`config.mk`:
```
export PLATFORM = asap7
export DESIGN_NAME = multicycle_ctrl
export DESIGN_NICKNAME = d
export VERILOG_FILES = /design/src/rtl/multicycle_ctrl.sv
export SDC_FILE = /design/constraint.sdc
export NUM_CORES = 1
export LEC_CHECK = 0
export ABC_AREA = 1
export BUFFER_PORTS_ARGS = -buffer_cell BUFx4_ASAP7_75t_R
export CAP_MARGIN = 5
export CORE_MARGIN = 2.5
export CORE_UTILIZATION = 40
export CORNER = TC
export DETAILED_ROUTE_END_ITERATION = 16
export PLACE_DENSITY = 0.61
export SLEW_MARGIN = 20
export SYNTH_ARGS = -nofsm -noshare
export SYNTH_HDL_FRONTEND = slang
export SYNTH_SLANG_ARGS = --single-unit
```
`constraint.sdc`:
```
# times in ps, capacitances in fF
create_clock -name clk -period 400 [get_ports clk]
set_clock_uncertainty 20 [all_clocks]
set_input_delay 80 -clock clk [delete_from_list [all_inputs] [get_ports clk]]
set_output_delay 80 -clock clk [all_outputs]
set_load 3 [all_outputs]
```
`src/rtl/multicycle_ctrl.sv`:
```
// rtl/multicycle_ctrl.sv - multicycle MIPS-style control FSM with fetch counter
// Moore outputs decoded from state; FETCH enables and DECODE illegal also depend on inputs.
module multicycle_ctrl #(
   parameter int STATE_W = 4
) (
   input  logic               clk,
   input  logic               rst,
   input  logic [5:0]         op,
   input  logic [5:0]         funct,
   input  logic               mem_ready,
   output logic               pc_write,
   output logic               pc_write_cond,
   output logic               iord,
   output logic               mem_read,
   output logic               mem_write,
   output logic               ir_write,
   output logic               reg_write,
   output logic               alu_src_a,
   output logic [1:0]         alu_src_b,
   output logic [2:0]         alu_op,
   output logic [1:0]         reg_dst,
   output logic [1:0]         mem_to_reg,
   output logic [1:0]         pc_source,
   output logic               illegal,
   output logic [STATE_W-1:0] state,
   output logic [31:0]        instr_count
);

   typedef enum logic [3:0] {
      S_FETCH  = 4'd0,  S_DECODE = 4'd1,  S_MEMADR = 4'd2,  S_MEMRD  = 4'd3,
      S_MEMWB  = 4'd4,  S_MEMWR  = 4'd5,  S_EXEC   = 4'd6,  S_ALUWB  = 4'd7,
      S_BRANCH = 4'd8,  S_JUMP   = 4'd9,  S_ADDIEX = 4'd10, S_ADDIWB = 4'd11,
      S_JAL    = 4'd12, S_JR     = 4'd13
   } state_t;

   localparam logic [5:0] OP_RTYPE = 6'b000000;
   localparam logic [5:0] OP_LW    = 6'b100011;
   localparam logic [5:0] OP_SW    = 6'b101011;
   localparam logic [5:0] OP_BEQ   = 6'b000100;
   localparam logic [5:0] OP_J     = 6'b000010;
   localparam logic [5:0] OP_JAL   = 6'b000011;
   localparam logic [5:0] OP_ADDI  = 6'b001000;
   localparam logic [5:0] FN_JR    = 6'b001000;

   state_t cur, nxt;

   always_ff @(posedge clk or posedge rst) begin
      if (rst) cur <= S_FETCH;
      else     cur <= nxt;
   end

   always_ff @(posedge clk or posedge rst) begin
      if (rst)                               instr_count <= 32'd0;
      else if (cur == S_FETCH && mem_ready)  instr_count <= instr_count + 32'd1;
   end

   always_comb begin
      nxt           = S_FETCH;
      pc_write      = 1'b0;
      pc_write_cond = 1'b0;
      iord          = 1'b0;
      mem_read      = 1'b0;
      mem_write     = 1'b0;
      ir_write      = 1'b0;
      reg_write     = 1'b0;
      alu_src_a     = 1'b0;
      alu_src_b     = 2'b00;
      alu_op        = 3'b000;
      reg_dst       = 2'b00;
      mem_to_reg    = 2'b00;
      pc_source     = 2'b00;
      illegal       = 1'b0;
      case (cur)
         S_FETCH: begin
            mem_read  = 1'b1;
            alu_src_b = 2'b01;
            ir_write  = mem_ready;
            pc_write  = mem_ready;
            nxt       = mem_ready ? S_DECODE : S_FETCH;
         end
         S_DECODE: begin
            alu_src_b = 2'b11;
            case (op)
               OP_RTYPE:     nxt = (funct == FN_JR) ? S_JR : S_EXEC;
               OP_LW, OP_SW: nxt = S_MEMADR;
               OP_BEQ:       nxt = S_BRANCH;
               OP_J:         nxt = S_JUMP;
               OP_JAL:       nxt = S_JAL;
               OP_ADDI:      nxt = S_ADDIEX;
               default:      illegal = 1'b1;
            endcase
         end
         S_MEMADR, S_ADDIEX: begin
            alu_src_a = 1'b1;
            alu_src_b = 2'b10;
            if (cur == S_ADDIEX) nxt = S_ADDIWB;
            else                 nxt = (op == OP_SW) ? S_MEMWR : S_MEMRD;
         end
         S_MEMRD: begin
            mem_read = 1'b1;
            iord     = 1'b1;
            nxt      = mem_ready ? S_MEMWB : S_MEMRD;
         end
         S_MEMWR: begin
            mem_write = 1'b1;
            iord      = 1'b1;
            nxt       = mem_ready ? S_FETCH : S_MEMWR;
         end
         S_MEMWB: begin
            reg_write  = 1'b1;
            mem_to_reg = 2'b01;
         end
         S_EXEC: begin
            alu_src_a = 1'b1;
            alu_op    = 3'b010;
            nxt       = S_ALUWB;
         end
         S_ALUWB: begin
            reg_write = 1'b1;
            reg_dst   = 2'b01;
         end
         S_ADDIWB: reg_write = 1'b1;
         S_BRANCH: begin
            alu_src_a     = 1'b1;
            alu_op        = 3'b001;
            pc_write_cond = 1'b1;
            pc_source     = 2'b01;
         end
         S_JUMP: begin
            pc_write  = 1'b1;
            pc_source = 2'b10;
         end
         S_JR: begin
            pc_write  = 1'b1;
            pc_source = 2'b11;
         end
         S_JAL: begin
            reg_write  = 1'b1;
            reg_dst    = 2'b10;
            mem_to_reg = 2'b10;
            pc_write   = 1'b1;
            pc_source  = 2'b10;
         end
         default: nxt = S_FETCH;
      endcase
      // Reset must silence every enable at once, not only after the next edge.
      if (rst) begin
         pc_write  = 1'b0;
         ir_write  = 1'b0;
         mem_read  = 1'b0;
         alu_src_b = 2'b00;
         illegal   = 1'b0;
      end
   end

   assign state = STATE_W'(cur);

endmodule

```
==> metrics <==
Synth Register Bits=36; Main synth FF type=DFFASRHQNx1; IO Port Bufs=69; routed len/inst=1.69 um; antenna fix cells=0; area grow syn2layout=28.6%; Initial DRC Count=45; M4 WL=92 um; Async SR Flop Fraction=100%; post-route cell area=49.9 um^2; Vias per Instance=5.46; Final Setup Violations=0; Ports=71; critical path required time=300 ps; first-pass GRT wire length=1300 um; 1st-pass router iterations=2; RePlAce Congestion=0.509; share of layout cells above drive strength 1=33.8%; Clock transition at path regs=32 ps; setup TNS=0 ps; pre-CTS setup slack=41.3 ps; max_cap viols=0; Crit. End Element=primary output; RSZ-0062 raised after global routing=false; worst-case reg-to-reg path depth=6; Layout Nets=428; worst path cell trace=INVx2 -> NOR2x1 -> AND2x2 -> OA21x2 -> BUFx4; slowest stage delay, CP=89 ps; most common cell after layout, fill and taps aside=BUFx4; Post-DRT Antenna Nets=0; hold bufs inserted after CTS=0; largest net degree at the start of global routing=36; Critical Path AT=282 ps; Placed Area=49.1 um^2; die height=14.9 um; Netlist cell types=30; Hold Path Class=primary input to async pin; most frequent cells in the layout=69 x BUFx4, 57 x INVx1, 49 x NOR2x1, 40 x NAND2x1; worst-skew pair later-pin latency=54 ps; worst-margin pin slew=111 ps; crit path max fanout=5; gr usage total=4.54%; Filler Cell Count=558; # rows=35; worst hold slack=11.4 ps; root buf cell=BUFx2; crit path kind=register to primary output; Worst setup SP type=register; Storage cell area=13.6 um^2; detailed-route via count=2,642; CTS HTree Levels=2; Clock Sinks=36; syn_area_per_cell=0.128 um^2; r2r endpoint=instr_count[26]; period utilisation layout=95.5%; M3 routed wirelength=382 um; Final WS setup=18.0 ps; Post-Syn Area=38.8 um^2; hpwl dp=702 um; CORE AREA=92.4 um^2; R2R Path Start=state[0]; Pins Over Slew Limit=0; DRT Wirelength=817 um; CTS tree=done; Chip Width=14.9 um; PD cells=8510 nW/um^2; Total Power=425 uW; post-route M2 wirelength=299 um; synth warn=1; Initial Util=42.1%; Max VDD drop=1770 uV; relative slew slack=65.4%; status=finished clean; cell count after synthesis=304; P_leak=0.0444 uW; register area share after synthesis=35.1%; setup slack, reg-to-reg=72 ps; via count of the first global-routing pass=2,605; min cycle time layout=382 ps; fmax=2620 MHz; CP max-delay cell=DFFASRHQNx1; GR Overflow Total=0; CTS Buffer Depth=2; CTS Buf Count=5; footprint of the multi-input gates=21.6 um^2; DRC errors left=0; Final Hold Fails=0; die area=221 um^2
metal layers:
layer / share of wire, % / track usage, %
M6: 0 / 0
M4: 11 / 2.82
M7: 0 / 0
M2: 37 / 8.67
M3: 47 / 8.92
M5: 5.0 / 1.80
critical path: cells and delay by family, from the launching register on:
kind            cells  cell delay (ps)
flops               1               89
simple gates        2               60
buf+inv             2               53
compound gates      1               27
cell usage after synthesis, types with 2 or more instances:
| master | instances | share of area (%) |
|---|---|---|
| OAI21x1 | 8 | 2.4 |
| INVx1 | 58 | 6.5 |
| NAND3x2 | 2 | 1.5 |
| AO21x1 | 9 | 2.0 |
| XOR2x1 | 3 | 1.4 |
| NOR3x1 | 5 | 2.1 |
| AND2x2 | 9 | 2.0 |
| AOI21x1 | 3 | 0.90 |
| NAND3x1 | 4 | 1.7 |
| NAND2x2 | 4 | 1.5 |
| NOR2x1 | 49 | 11 |
| AND3x1 | 19 | 4.3 |
| BUFx6f | 2 | 0.75 |
| XOR2x2 | 26 | 11 |
| OA21x2 | 4 | 1.1 |
| NAND2x1 | 40 | 9.0 |
| BUFx2 | 4 | 0.75 |
| NOR2x2 | 3 | 1.1 |
| DFFASRHQNx1 | 36 | 35 |
| OA211x2 | 2 | 0.60 |
| INVx2 | 5 | 0.75 |
stage by stage:
stage | cells | util [%]
2_1_floorplan | 339 | -
3_3_place_gp | 475 | 53.2
3_5_place_dp | 475 | 53.2
4_1_cts | 483 | 54.0
5_1_grt | 484 | 54.1
6_report | 484 | 54.1
worst max-delay path by stage:
stage                     startpoint      endpoint  slack [ps]  cells past startpoint
after global routing        state[1]  alu_src_b[1]           3                      5
after detailed placement       op[2]       illegal          41                      8
after global placement         op[2]       illegal          44                      8
after CTS                   state[2]  alu_src_b[1]          11                      5
final                       state[1]  alu_src_b[1]          18                      5
after floorplan                  rst       illegal          61                      3
cell type report:
cell class	count	share of cell area, %
timing repair buffer	73	14.8
clock inverter	1	0.175
clock buffer	7	1.23
tie	37	3.24
sequential	36	27.3
multi-input combinational	196	43.2
tap	70	4.09
inverter	64	5.90
cell families after synthesis:
| logic type | synth area share [%] |
|---|---|
| compound gates | 7.66 |
| xor+xnor | 12.1 |
| buf+inv | 9.05 |
| flops | 35.1 |
| other cells | 0.225 |
| simple gates | 35.8 |
sequential cells by signal, summed over array words and instances, names as in the netlist:
signal	count
instr_count	32
state	4
what timing repair did:
item	4_1_cts	5_1_grt
hold endpoints to repair	0	0
gates resized for setup	0	0
setup buffers	0	1
setup endpoints to repair	0	2
report_power, final:
group          switching, uW  total [uW]  internal, uW
combinational            127         230           102
sequential              24.5         134           110
clock                   36.3        61.0          24.7
(Power assumes the default switching activity.)
